**src/rtl/hazard_scoreboard_if.sv**
```systemverilog
// hazard_scoreboard_if: ID-stage hazard query and pipeline-control bundle for hazard_scoreboard
interface hazard_scoreboard_if #(
    parameter int NUM_RD     = 2,
    parameter int REG_AW     = 5,
    parameter int FWD_STAGES = 3,
    parameter int SEL_W      = $clog2(FWD_STAGES + 1)
);
    logic                     id_valid;
    logic [NUM_RD-1:0]        id_rd_en;
    logic [NUM_RD*REG_AW-1:0] id_rs;
    logic                     id_we;
    logic [REG_AW-1:0]        id_wr;
    logic [SEL_W-1:0]         id_lat;
    logic                     pipe_hold;
    logic                     flush;
    logic [NUM_RD*SEL_W-1:0]  fwd_sel;
    logic                     stall_data;
    modport master (
        output id_valid, id_rd_en, id_rs, id_we, id_wr, id_lat, pipe_hold, flush,
        input  fwd_sel, stall_data
    );
    modport slave (
        input  id_valid, id_rd_en, id_rs, id_we, id_wr, id_lat, pipe_hold, flush,
        output fwd_sel, stall_data
    );
endinterface

```
**src/rtl/hazard_scoreboard.sv**
```systemverilog
// hazard_scoreboard: tag shift register giving per-port forward select and data stall.
// Optional HAZ_PERF_CNT_EN adds saturating stall/forward performance counters.
module hazard_scoreboard #(
    parameter int  NUM_RD     = 2,
    parameter int  REG_AW     = 5,
    parameter int  FWD_STAGES = 3,
    localparam int SEL_W      = $clog2(FWD_STAGES + 1)
) (
    input logic                cpu_clk,
    input logic                cpu_rst_n,
    hazard_scoreboard_if.slave hs
`ifdef HAZ_PERF_CNT_EN
    ,
    output logic [31:0]        perf_stall_cnt,
    output logic [31:0]        perf_fwd_cnt
`endif
);
    localparam logic [SEL_W-1:0] MAX_CNT = SEL_W'(FWD_STAGES - 1);
    logic                    v   [1:FWD_STAGES];
    logic                    we  [1:FWD_STAGES];
    logic [REG_AW-1:0]       wr  [1:FWD_STAGES];
    logic [SEL_W-1:0]        cnt [1:FWD_STAGES];
    logic [NUM_RD*SEL_W-1:0] sel_c;
    logic [NUM_RD-1:0]       busy_c;
    logic [SEL_W-1:0]        lat_c;
    logic                    stall_c;
    // Scan oldest to youngest so the youngest producer's select and readiness win.
    always_comb begin
        sel_c  = '0;
        busy_c = '0;
        for (int p = 0; p < NUM_RD; p++)
            for (int k = FWD_STAGES; k >= 1; k--)
                if (hs.id_rd_en[p] && hs.id_rs[p*REG_AW +: REG_AW] != '0 && v[k] && we[k] &&
                    wr[k] == hs.id_rs[p*REG_AW +: REG_AW]) begin
                    sel_c[p*SEL_W +: SEL_W] = SEL_W'(k);
                    busy_c[p]               = cnt[k] != '0;
                end
    end
    assign lat_c         = hs.id_lat > MAX_CNT ? MAX_CNT : hs.id_lat;
    assign stall_c       = cpu_rst_n && hs.id_valid && |busy_c;
    assign hs.stall_data = stall_c;
    assign hs.fwd_sel    = cpu_rst_n ? sel_c : '0;
    always_ff @(posedge cpu_clk) begin
        if (!cpu_rst_n) begin
            for (int k = 1; k <= FWD_STAGES; k++) begin
                v[k]   <= 1'b0;
                we[k]  <= 1'b0;
                cnt[k] <= '0;
            end
        end else if (!hs.pipe_hold) begin
            for (int k = FWD_STAGES; k >= 2; k--) begin
                v[k]   <= v[k-1];
                we[k]  <= we[k-1];
                wr[k]  <= wr[k-1];
                cnt[k] <= cnt[k-1] == '0 ? '0 : cnt[k-1] - 1'b1;
            end
            v[1]   <= hs.id_valid && !stall_c && !hs.flush;
            we[1]  <= hs.id_we;
            wr[1]  <= hs.id_wr;
            cnt[1] <= lat_c;
        end
    end
`ifdef HAZ_PERF_CNT_EN
    always_ff @(posedge cpu_clk) begin
        if (!cpu_rst_n) begin
            perf_stall_cnt <= '0;
            perf_fwd_cnt   <= '0;
        end else begin
            if (stall_c && !hs.pipe_hold && ~&perf_stall_cnt)
                perf_stall_cnt <= perf_stall_cnt + 32'd1;
            if (hs.id_valid && !stall_c && !hs.pipe_hold && |sel_c && ~&perf_fwd_cnt)
                perf_fwd_cnt <= perf_fwd_cnt + 32'd1;
        end
    end
`endif
endmodule

```
**src/flat_wrapper.sv**
```systemverilog
// flat-port wrapper written by rule: the top's interface ports become plain ports
module hazard_scoreboard_flat 
#(
    parameter int  NUM_RD     = 2,
    parameter int  REG_AW     = 5,
    parameter int  FWD_STAGES = 3,
    localparam int SEL_W      = $clog2(FWD_STAGES + 1)
)
  (cpu_clk, cpu_rst_n, hs_id_valid, hs_id_rd_en, hs_id_rs, hs_id_we, hs_id_wr, hs_id_lat, hs_pipe_hold, hs_flush, hs_fwd_sel, hs_stall_data);
  hazard_scoreboard_if #(.NUM_RD(NUM_RD), .REG_AW(REG_AW), .FWD_STAGES(FWD_STAGES)) hs_i ();
  input logic cpu_clk;
  input logic cpu_rst_n;
  input wire logic [$bits(hs_i.id_valid)-1:0] hs_id_valid;
  input wire logic [$bits(hs_i.id_rd_en)-1:0] hs_id_rd_en;
  input wire logic [$bits(hs_i.id_rs)-1:0] hs_id_rs;
  input wire logic [$bits(hs_i.id_we)-1:0] hs_id_we;
  input wire logic [$bits(hs_i.id_wr)-1:0] hs_id_wr;
  input wire logic [$bits(hs_i.id_lat)-1:0] hs_id_lat;
  input wire logic [$bits(hs_i.pipe_hold)-1:0] hs_pipe_hold;
  input wire logic [$bits(hs_i.flush)-1:0] hs_flush;
  output wire logic [$bits(hs_i.fwd_sel)-1:0] hs_fwd_sel;
  output wire logic [$bits(hs_i.stall_data)-1:0] hs_stall_data;
  assign hs_i.id_valid = hs_id_valid;
  assign hs_i.id_rd_en = hs_id_rd_en;
  assign hs_i.id_rs = hs_id_rs;
  assign hs_i.id_we = hs_id_we;
  assign hs_i.id_wr = hs_id_wr;
  assign hs_i.id_lat = hs_id_lat;
  assign hs_i.pipe_hold = hs_pipe_hold;
  assign hs_i.flush = hs_flush;
  assign hs_fwd_sel = hs_i.fwd_sel;
  assign hs_stall_data = hs_i.stall_data;
  hazard_scoreboard #(.NUM_RD(NUM_RD), .REG_AW(REG_AW), .FWD_STAGES(FWD_STAGES)) u_core (.cpu_clk(cpu_clk), .cpu_rst_n(cpu_rst_n), .hs(hs_i));
endmodule
```
**config.mk**
```make
export PLATFORM = ihp-sg13g2
export DESIGN_NAME = hazard_scoreboard_flat
export DESIGN_NICKNAME = d
export VERILOG_FILES = /design/src/rtl/hazard_scoreboard_if.sv /design/src/rtl/hazard_scoreboard.sv /design/src/flat_wrapper.sv
export SDC_FILE = /design/constraint.sdc
export NUM_CORES = 1
export LEC_CHECK = 0
export ABC_AREA = 1
export BUFFER_PORTS_ARGS = -buffer_cell sg13g2_buf_2
export CAP_MARGIN = 20
export CORE_MARGIN = 20
export CORE_UTILIZATION = 40
export CTS_BUF_LIST = sg13g2_buf_2
export DETAILED_ROUTE_END_ITERATION = 12
export SYNTH_ARGS = -nofsm -noshare
export SYNTH_HDL_FRONTEND = slang
export SYNTH_SLANG_ARGS = --single-unit
export TNS_END_PERCENT = 100
```
**constraint.sdc**
```tcl
create_clock -name cpu_clk -period 1.3 [get_ports cpu_clk]
set_clock_uncertainty 0.2 [all_clocks]
set_input_delay 0.195 -clock cpu_clk [delete_from_list [all_inputs] [get_ports cpu_clk]]
set_output_delay 0.195 -clock cpu_clk [all_outputs]
set_load 0.1 [all_outputs]
```
==> results of run 1 <==
==> worst max path at each step <==
stage / start / endpoint / slack, ps / cells past startpoint
3_3_place_gp: hs_id_rs[9] / hs_fwd_sel[2] / -220 / 9
3_5_place_dp: hs_id_rs[9] / hs_fwd_sel[2] / -230 / 9
4_1_cts: u_core.wr[0][18]$_DFFE_PP_ / hs_stall_data / -410 / 10
2_1_floorplan: hs_id_rs[6] / hs_stall_data / -180 / 7
5_1_grt: u_core.wr[0][16]$_DFFE_PP_ / hs_stall_data / -560 / 10
6_report: u_core.wr[0][18]$_DFFE_PP_ / hs_stall_data / -450 / 10
==> registers in the layout, indices dropped and copies added (netlist names) <==
register and count:
u_core.wr 15, u_core.we 3, u_core.cnt 6, u_core.v 3
==> worst max-delay path: stages, from the launching register on <==
cell and delay [ps]:
dfrbpq_2 250, xnor2_1 140, nand2_2 90, nor3_2 110
nand2_2 60, nor2b_2 60, nand3_1 80, nand2_1 60
nand2_2 60, a21oi_2 110, buf_16 120
==> metrics by stage <==
| step | power (mW) | setup WS (ps) | hold WS [ps] |
|---|---|---|---|
| floorplan | 1.55 | -179 | 72.3 |
| global placement | 1.72 | -216 | 80.4 |
| detailed placement | 1.73 | -226 | 87.0 |
| CTS | 2.07 | -413 | 22.0 |
| global route | 2.18 | -558 | 30.5 |
| finish | 2.07 | -453 | 41.6 |
==> report_power, final <==
part           switching, mW  total (mW)  internal [mW]
Sequential            0.0718        1.31           1.24
Combinational          0.208       0.461          0.253
Clock                  0.188       0.298          0.109
Total                  0.468        2.07           1.60
==> routing by layer <==
metal   part of all wire [%]  track usage [%]  up-vias
Metal4                   3.4                0        0
Metal5                     0                0        -
Metal3                    43             9.22       36
Metal1                     -                -      964
Metal2                    54             15.4      722
==> Yosys cell counts, drive strengths merged <==
cell,count,area [sq um]
a21oi,11,105
a22oi,4,43.4
and3,1,12.7
buf,3,23.6
dfrbpq,27,1320
inv,27,149
mux2,7,127
nand2,44,327
nand2b,3,27.2
nand3,17,154
nand4,1,10.9
nor2,15,116
nor2b,3,34.5
nor3,7,78.0
nor4,1,10.9
o21ai,20,181
tiehi,1,7.26
xnor2,20,290
xor2,7,102
==> timing repair <==
| item | CTS | global route |
|---|---|---|
| hold endpoints to repair | 9 | 0 |
| hold buffers | 9 | 0 |
| endpoints found under the setup margin | 6 | 6 |
| setup buffers | 4 | 2 |
| gates resized for setup | 16 | 7 |
| pin swaps | 11 | 6 |
==> cell type report <==
class                           count  area [sq um]
Fill cell                         400          2730
Multi-Input combinational cell    161          1700
Sequential cell                    27          1340
Timing Repair Buffer               99          1100
Tie cell                           27           196
Inverter                           27           161
Clock buffer                        7          63.5
Clock inverter                      1          5.44
==> cell families after synthesis <==
logic type,synth area share [%]
AOI/OAI and AO/OA,10.6
xor gates and xnor gates,12.6
and+or+nand+nor,24.7
muxes,4.07
other,0.232
DFF,42.4
buffers and inverters,5.52
==> reports/qor.txt, run 1 <==
status -> finished with violations
failing checks -> setup timing
number of diodes -> 0
final instance area -> 0.00458 sq mm
Metal4 routed WL -> 233 um
CTS H-Tree Depth -> 2
Fmax -> 0.571 GHz
kind of critical path -> reg2out
Reg-to-Reg Start -> u_core.wr[0][18]$_DFFE_PP_
peak supply drop -> 5.04 mV
Ys Warns -> 5
FF+latch count, synth -> 27
core area -> 0.00730 sq mm
initial drt markers -> 74
reg2reg end -> u_core.v[0][1]$_DFFE_PP_
Hold Path Depth -> 4
required time of the critical path -> 900 ps
leading cell type in the layout, fill and taps excluded -> buf_1
maxcap violations -> 0
CTS tree -> done
die area -> 0.0165 sq mm
most frequent cells in the layout -> buf_1 (51), buf_2 (37), nand2_1 (35)
hold endpoint -> u_core.v[0][1]$_DFFE_PP_
post-synthesis sequential area ratio -> 42.4%
Port Buffer Count -> 29
Hold Vio Cnt, Final -> 0
final period utilization -> 135%
crit path max fanout -> 4
largest net degree at the start of global routing -> 9
post-detail-place hpwl -> 5350 um
number of global-route vias before repair -> 1788
Final ANT Viol Nets -> 0
RSZ-0062 raised after global routing -> yes
post-synthesis cell type count -> 26
area growth from synthesis to layout -> 46.5%
min-delay worst type -> in2reg
CTS buffer count -> 5
clock tree sinks -> 27
utilization after layout -> 62.6%
synthesized instance count -> 219
Die Height -> 128 um
relative slew slack -> 94.1%
Max Slew Vio Count -> 0
Detailed Route WL -> 6770 um
Final Non-Filler Cells -> 349
Core Rows -> 22
initial antenna violation count -> 0
share of cells above drive strength 1 -> 25.8%
width of the die -> 128 um
Placed Area -> 0.00423 sq mm
GRT Resource Usage Total -> 5.96%
max-fanout violation count -> 0
fin worst setup slack -> -453 ps
vias -> 1722
Detailed Routing Iterations Pass 1 -> 4
residual DRC count -> 0
power density over the cells -> 453 mW/mm^2
cell area after synthesis -> 0.00312 sq mm
Congestion Overflow GR -> 0
syn_area_per_cell -> 14.3 sq um
WL per Instance -> 19.4 um
wire length on Metal2 -> 3640 um
hold path startpoint -> hs_pipe_hold
min Tclk post-route -> 1750 ps
latest clock arrival within the worst-skew pair -> 230 ps
R2R cell count -> 11
total leakage power -> 199 nW
Tap Count -> 0
Inst Count DP -> 328
Worst-path clk slew -> 100 ps
Vias/cell -> 4.93
final setup vio count -> 6
flop-to-flop setup slack -> -120 ps
Worst Path Arrival -> 1360 ps
I/O Pins -> 30
Metal3 Routed Length -> 2890 um
final setup TNS -> -2010 ps
Initial Utilization -> 42.7%
first-pass GRT wire length -> 10900 um
deepest clock path buffer count -> 2
fin nets -> 373
Final GP Congestion -> 0.483
worst slew pin tran -> 148 ps
crit end category -> primary output
clk root buf -> buf_2
CP Launch Type -> flip-flop
(Power assumes the default switching activity.)
==> run 2, diff against run 1 <==
Settings changed: CTS_CLUSTER_SIZE from default to 5, REMOVE_ABC_BUFFERS from default to 1.
==> reports/qor.txt, run 2 (same netlist as run 1, synthesis figures left out) <==
status -> finished with violations
failing checks -> setup timing
final setup TNS -> -1780 ps (+238 ps)
CTS buffer count -> 5 (unchanged)
CP max-delay cell -> dfrbpq_2
Congestion Overflow GR -> 0 (unchanged)
Top Layer Used -> Metal4
Port Buffer Count -> 29 (unchanged)
Tap Count -> 0 (unchanged)
peak supply drop -> 6.47 mV (+28%)
required time of the critical path -> 900 ps (about the same)
WL per Instance -> 18.6 um (-3.9%)
I/O Pins -> 30 (unchanged)
Core Rows -> 22 (unchanged)
core area -> 0.00730 sq mm (unchanged)
worst path buffer plus inverter count -> 4 (+3)
clk root buf -> buf_2
crit end category -> primary output
maxcap violations -> 0 (unchanged)
flop-to-flop setup slack -> -40 ps (+80 ps)
max reg flops -> 15 (unchanged)
number of diodes -> 0 (unchanged)
Placed Area -> 0.00423 sq mm (about the same)
final setup vio count -> 6 (unchanged)
crit path max fanout -> 3 (-1)
share of cells above drive strength 1 -> 25.6% (-0.23 points)
Initial Utilization -> 42.7% (unchanged)
post-detail-place hpwl -> 5310 um (-0.77%)
Die Height -> 128 um (unchanged)
Worst Path Arrival -> 1320 ps (-40 ps)
Worst-path clk slew -> 90 ps (about the same)
fin nets -> 382 (+2.4%)
Hold Vio Cnt, Final -> 0 (unchanged)
area growth from synthesis to layout -> 48.2%
kind of critical path -> reg2out
latest clock arrival within the worst-skew pair -> 210 ps (-20 ps)
number of global-route vias before repair -> 1869 (+4.5%)
Metal3 Routed Length -> 2580 um (-11%)
max-fanout violation count -> 0 (unchanged)
final instance area -> 0.00463 sq mm (+1.1%)
Fill cells -> 415 (+3.8%)
Fmax -> 0.583 GHz (+2.2%)
power density over the cells -> 443 mW/mm^2 (-2.2%)
Worst path max stage delay -> 240 ps (about the same)
clock tree sinks -> 27 (unchanged)
deepest clock path buffer count -> 2 (unchanged)
total leakage power -> 193 nW (-2.9%)
vias -> 1739 (+0.99%)
most frequent cells in the layout -> buf_1 (57), buf_2 (38), nand2_1 (36)
min-delay worst type -> in2reg
width of the die -> 128 um (unchanged)
leading registers by flop count -> u_core.wr: 15 flops, u_core.cnt: 6 flops
CTS H-Tree Depth -> 2 (unchanged)
relative slew slack -> 92.6% (-1.6 points)
die area -> 0.0165 sq mm (unchanged)
RSZ-0062 raised after global routing -> yes
fin worst setup slack -> -415 ps (+38.0 ps)
CTS tree -> done
Metal4 routed WL -> 222 um (-4.7%)
Max Slew Vio Count -> 0 (unchanged)
Final GP Congestion -> 0.487 (+0.70%)
Crit path max-delay family -> simple AND/OR/NAND/NOR gates
Largest Register -> u_core.wr
initial drt markers -> 111 (+50%)
Vias/cell -> 4.88 (-1.0%)
CP cell instances -> inv_4 -> nand2_2 -> inv_2 -> a21oi_2 -> nand4_1 -> nor4_2 -> nand3_1 -> a21oi_1 -> buf_2 -> buf_16
worst slew pin tran -> 187 ps (+39.1 ps)
CP Launch Type -> flip-flop
final period utilization -> 132% (-2.9 points)
wire length on Metal2 -> 3840 um (+5.3%)
leading cell type in the layout, fill and taps excluded -> buf_1
largest net degree at the start of global routing -> 8 (-1)
GRT Resource Usage Total -> 5.78% (-0.18 points)
initial antenna violation count -> 0 (unchanged)
Hold Worst Slack -> 16.4 ps (-25.2 ps)
first-pass GRT wire length -> 10700 um (-2.6%)
Detailed Route WL -> 6640 um (-2.0%)
min Tclk post-route -> 1710 ps (-38.0 ps)
Detailed Routing Iterations Pass 1 -> 4 (unchanged)
Final ANT Viol Nets -> 0 (unchanged)
residual DRC count -> 0 (unchanged)
total power -> 2.05 mW (-1.1%)
run 2: per-layer routing:
metal	global-route usage, %	up-vias
Metal1	-	978
Metal2	15.8	717
Metal4	0	0
Metal5	0	-
Metal3	8.23	44
run 2: power breakdown:
group | internal, mW | switching, mW
registers | 1.24 | 0.0603
logic | 0.264 | 0.223
clock network | 0.0802 | 0.178
run 2: timing repair:
| item | 4_1_cts | 5_1_grt |
|---|---|---|
| setup buffers | 5 | 2 |
| endpoints found under the setup margin | 6 | 7 |
| hold buffers | 10 | 0 |
| pin swaps | 11 | 16 |
| hold endpoints to repair | 9 | 0 |
| resized for setup | 25 | 16 |
run 2: through the flow:
step           instances  worst slack (ps)  utilization (%)
6_report             356              -415             63.3
5_1_grt              356              -521             63.3
4_1_cts              357              -418             62.6
3_5_place_dp         336              -300             58.0
3_3_place_gp         336              -309             58.0
2_1_floorplan        242              -464                -
run 2: area by class of cell:
cell class / count / area [sq um] / share of cell area (%)
Sequential cell: 27 / 1350 / 29.1
Inverter: 27 / 160 / 3.45
Multi-Input combinational cell: 161 / 1700 / 36.8
Clock buffer: 5 / 45.4 / 0.980
Clock inverter: 1 / 5.44 / 0.118
Tie cell: 27 / 196 / 4.24
Timing Repair Buffer: 108 / 1170 / 25.3
run 2: worst paths after layout:
check	start	to	cells past startpoint
worst min-delay path	hs_pipe_hold	u_core.v[0][1]$_DFFE_PP_	4
worst min register to register	u_core.cnt[0][4]$_SDFFCE_PP0P_	u_core.cnt[0][7]$_SDFFCE_PP0P_	2
worst max register to register	u_core.wr[0][12]$_DFFE_PP_	u_core.v[0][1]$_DFFE_PP_	10
worst max-delay path	u_core.wr[0][19]$_DFFE_PP_	hs_fwd_sel[2]	10
run 2: tightest hold or removal path, delay by kind of cell:
kind                   cells  cell delay [ps]
AND/OR/NAND/NOR            3              140
buffers and inverters      1               60
==> run 3, diff against run 2 <==
--- a/config.mk
+++ b/config.mk
@@ -12,3 +12,4 @@
 export CORE_UTILIZATION = 40
-export CTS_BUF_LIST = sg13g2_buf_2
+export CTS_BUF_LIST = sg13g2_buf_16
+export CTS_CLUSTER_DIAMETER = 120
 export CTS_CLUSTER_SIZE = 5
--- a/constraint.sdc
+++ b/constraint.sdc
@@ -4,2 +4,2 @@
 set_output_delay 0.195 -clock cpu_clk [all_outputs]
-set_load 0.1 [all_outputs]
+set_load 0.02 [all_outputs]
==> reports/qor.txt, run 3 (same netlist as run 1, synthesis figures left out) <==
worst slew pin tran -> 244 ps (+57.3 ps)
initial drt markers -> 92 (-17%)
CTS tree -> done
Worst Path Arrival -> 1160 ps (-160 ps)
Die Height -> 128 um (unchanged)
deepest clock path buffer count -> 2 (unchanged)
final period utilization -> 119% (-12 points)
Max Slew Vio Count -> 0 (unchanged)
Tap Count -> 0 (unchanged)
P_sw -> 527 uW (+14%)
Inst Count DP -> 327 (-2.7%)
clk root buf -> buf_16
Crit path max-delay family -> simple AND/OR/NAND/NOR gates
most frequent cells in the layout -> buf_1 (52), nand2_1 (34), buf_2 (29)
die area -> 0.0165 sq mm (unchanged)
Placed Area -> 0.00399 sq mm (-5.7%)
share of cells above drive strength 1 -> 26.3% (+0.77 points)
largest net degree at the start of global routing -> 9 (+1)
Worst-path clk slew -> 20 ps (-70 ps)
CP max-delay cell -> dfrbpq_2
area growth from synthesis to layout -> 43.6%
relative slew slack -> 90.3% (-2.3 points)
core area -> 0.00730 sq mm (unchanged)
clock tree sinks -> 27 (unchanged)
combinational fraction of design power -> 17.7% (-6.1 points)
kind of critical path -> reg2out
crit path max fanout -> 3 (unchanged)
Core Rows -> 22 (unchanged)
Worst path max stage delay -> 200 ps (-40 ps)
utilization after layout -> 61.4% (-1.9 points)
Reg-to-Reg Start -> u_core.wr[0][8]$_DFFE_PP_
failing checks -> setup timing
CTS buffer count -> 5 (unchanged)
Metal3 Routed Length -> 2600 um (+0.74%)
total leakage power -> 200 nW (+3.4%)
latest clock arrival within the worst-skew pair -> 140 ps (-70 ps)
Final GP Congestion -> 0.486 (about the same)
WL per Instance -> 19.6 um (+5.3%)
Initial Utilization -> 42.7% (unchanged)
CP Launch Type -> flip-flop
width of the die -> 128 um (unchanged)
Detailed Routing Iterations Pass 1 -> 4 (unchanged)
internal power -> 2.06 mW (+30%)
wire length on Metal2 -> 3770 um (-1.8%)
number of global-route vias before repair -> 1725 (-7.7%)
initial antenna violation count -> 0 (unchanged)
number of diodes -> 0 (unchanged)
final instance area -> 0.00449 sq mm (-3.1%)
Final ANT Viol Nets -> 0 (unchanged)
Setup crit start -> u_core.wr[0][18]$_DFFE_PP_
Metal4 routed WL -> 270 um (+22%)
GRT Resource Usage Total -> 5.81% (+0.025 points)
CTS H-Tree Depth -> 2 (unchanged)
Largest Register -> u_core.wr
Vias/cell -> 4.92 (+0.66%)
Final Non-Filler Cells -> 338 (-5.1%)
max-fanout violation count -> 0 (unchanged)
CP cell instances -> xnor2_1 -> buf_1 -> nand4_1 -> nor4_2 -> nand3_1 -> a21oi_2 -> buf_8
Switching Share -> 20.3% (-2.2 points)
fin worst setup slack -> -253 ps (+162 ps)
pre-CTS setup slack -> -186 ps (+114 ps)
sequential share of power -> 51.3% (-12 points)
first-pass GRT wire length -> 10600 um (-0.95%)
max reg flops -> 15 (unchanged)
Fmax -> 0.644 GHz (+10%)
Hold Worst Slack -> 25.6 ps (+9.20 ps)
min-delay worst type -> in2reg
crit end category -> primary output
worst path buffer plus inverter count -> 2 (-2)
leading registers by flop count -> u_core.wr: 15 flops, u_core.cnt: 6 flops
final setup vio count -> 6 (unchanged)
power density over the cells -> 577 mW/mm^2 (+30%)
fin nets -> 364 (-4.7%)
peak supply drop -> 6.39 mV (-1.2%)
Congestion Overflow GR -> 0 (unchanged)
RSZ-0062 raised after global routing -> yes
leading cell type in the layout, fill and taps excluded -> buf_1
min Tclk post-route -> 1550 ps (-162 ps)
vias -> 1662 (-4.4%)
Hold Vio Cnt, Final -> 0 (unchanged)
clock group share of total power -> 31.0% (+18 points)
residual DRC count -> 0 (unchanged)
Detailed Route WL -> 6640 um (about the same)
status -> finished with violations
required time of the critical path -> 900 ps (about the same)
Port Buffer Count -> 29 (unchanged)
I/O Pins -> 30 (unchanged)
post-detail-place hpwl -> 5280 um (-0.49%)
hold path startpoint -> hs_id_wr[1]
maxcap violations -> 0 (unchanged)
## run 3: cell count changes in the layout (fill, tap and decap cells not counted), moves of 2 or more
cell           before  now
nand2_2             8   10
buf_1              57   52
nand2_1            36   34
buf_8               3    7
dlygate4sd3_1       9    0
nor2_2              4    2
nor2_1             11   13
buf_2              38   29
## run 3: final cells by class
type	count	area [sq um]
Fill cell	420	2820
Multi-Input combinational cell	161	1710
Sequential cell	27	1350
Timing Repair Buffer	90	835
Clock buffer	5	227
Tie cell	27	196
Inverter	27	163
Clock inverter	1	5.44
## run 3: worst reg2reg max path, delay by kind of cell, from the launching register on
| family | cells | stage delay (ps) |
|---|---|---|
| flip-flops | 1 | 220 |
| XOR/XNOR | 1 | 110 |
| buffers and inverters | 2 | 200 |
| AND/OR/NAND/NOR | 5 | 380 |
| AO/OA/AOI/OAI | 1 | 90 |
## run 3: power by group through the flow
stage                     combinational, mW  clock (mW)  sequential [mW]
after floorplan                       0.234           0             1.30
after global placement                0.389           0             1.31
after detailed placement              0.396           0             1.32
after CTS                             0.417       0.819             1.32
after global routing                  0.510       0.844             1.34
final                                 0.458       0.802             1.33
## run 3: worst paths after layout
kind,end,slack [ps],depth (start not counted)
hold / removal,u_core.wr[0][6]$_DFFE_PP_,30,3
setup / recovery,hs_fwd_sel[2],-250,7
setup reg to reg,u_core.v[0][1]$_DFFE_PP_,-10,9
hold reg to reg,u_core.cnt[0][7]$_SDFFCE_PP0P_,90,2
## run 3: repair_timing
item | CTS | global route
hold buffers | 0 | 0
setup endpoints to repair | 6 | 6
resized for setup | 27 | 20
pin swaps | 13 | 21
setup buffers | 2 | 5
## run 3: per-stage QoR
stage / TNS, ps / power, mW
floorplan: -5180 / 1.53
global placement: -726 / 1.70
detailed placement: -762 / 1.71
CTS: -1040 / 2.56
global route: -1500 / 2.69
finish: -1010 / 2.59
## run 3: routing by layer
layer   share of wire (%)  vias to the layer above  global-route usage [%]
Metal1                  -                      947                       -
Metal2                 57                      679                    15.3
Metal3                 39                       36                    8.34
Metal4                4.1                        0                   0.521
Metal5                  0                        -                       0
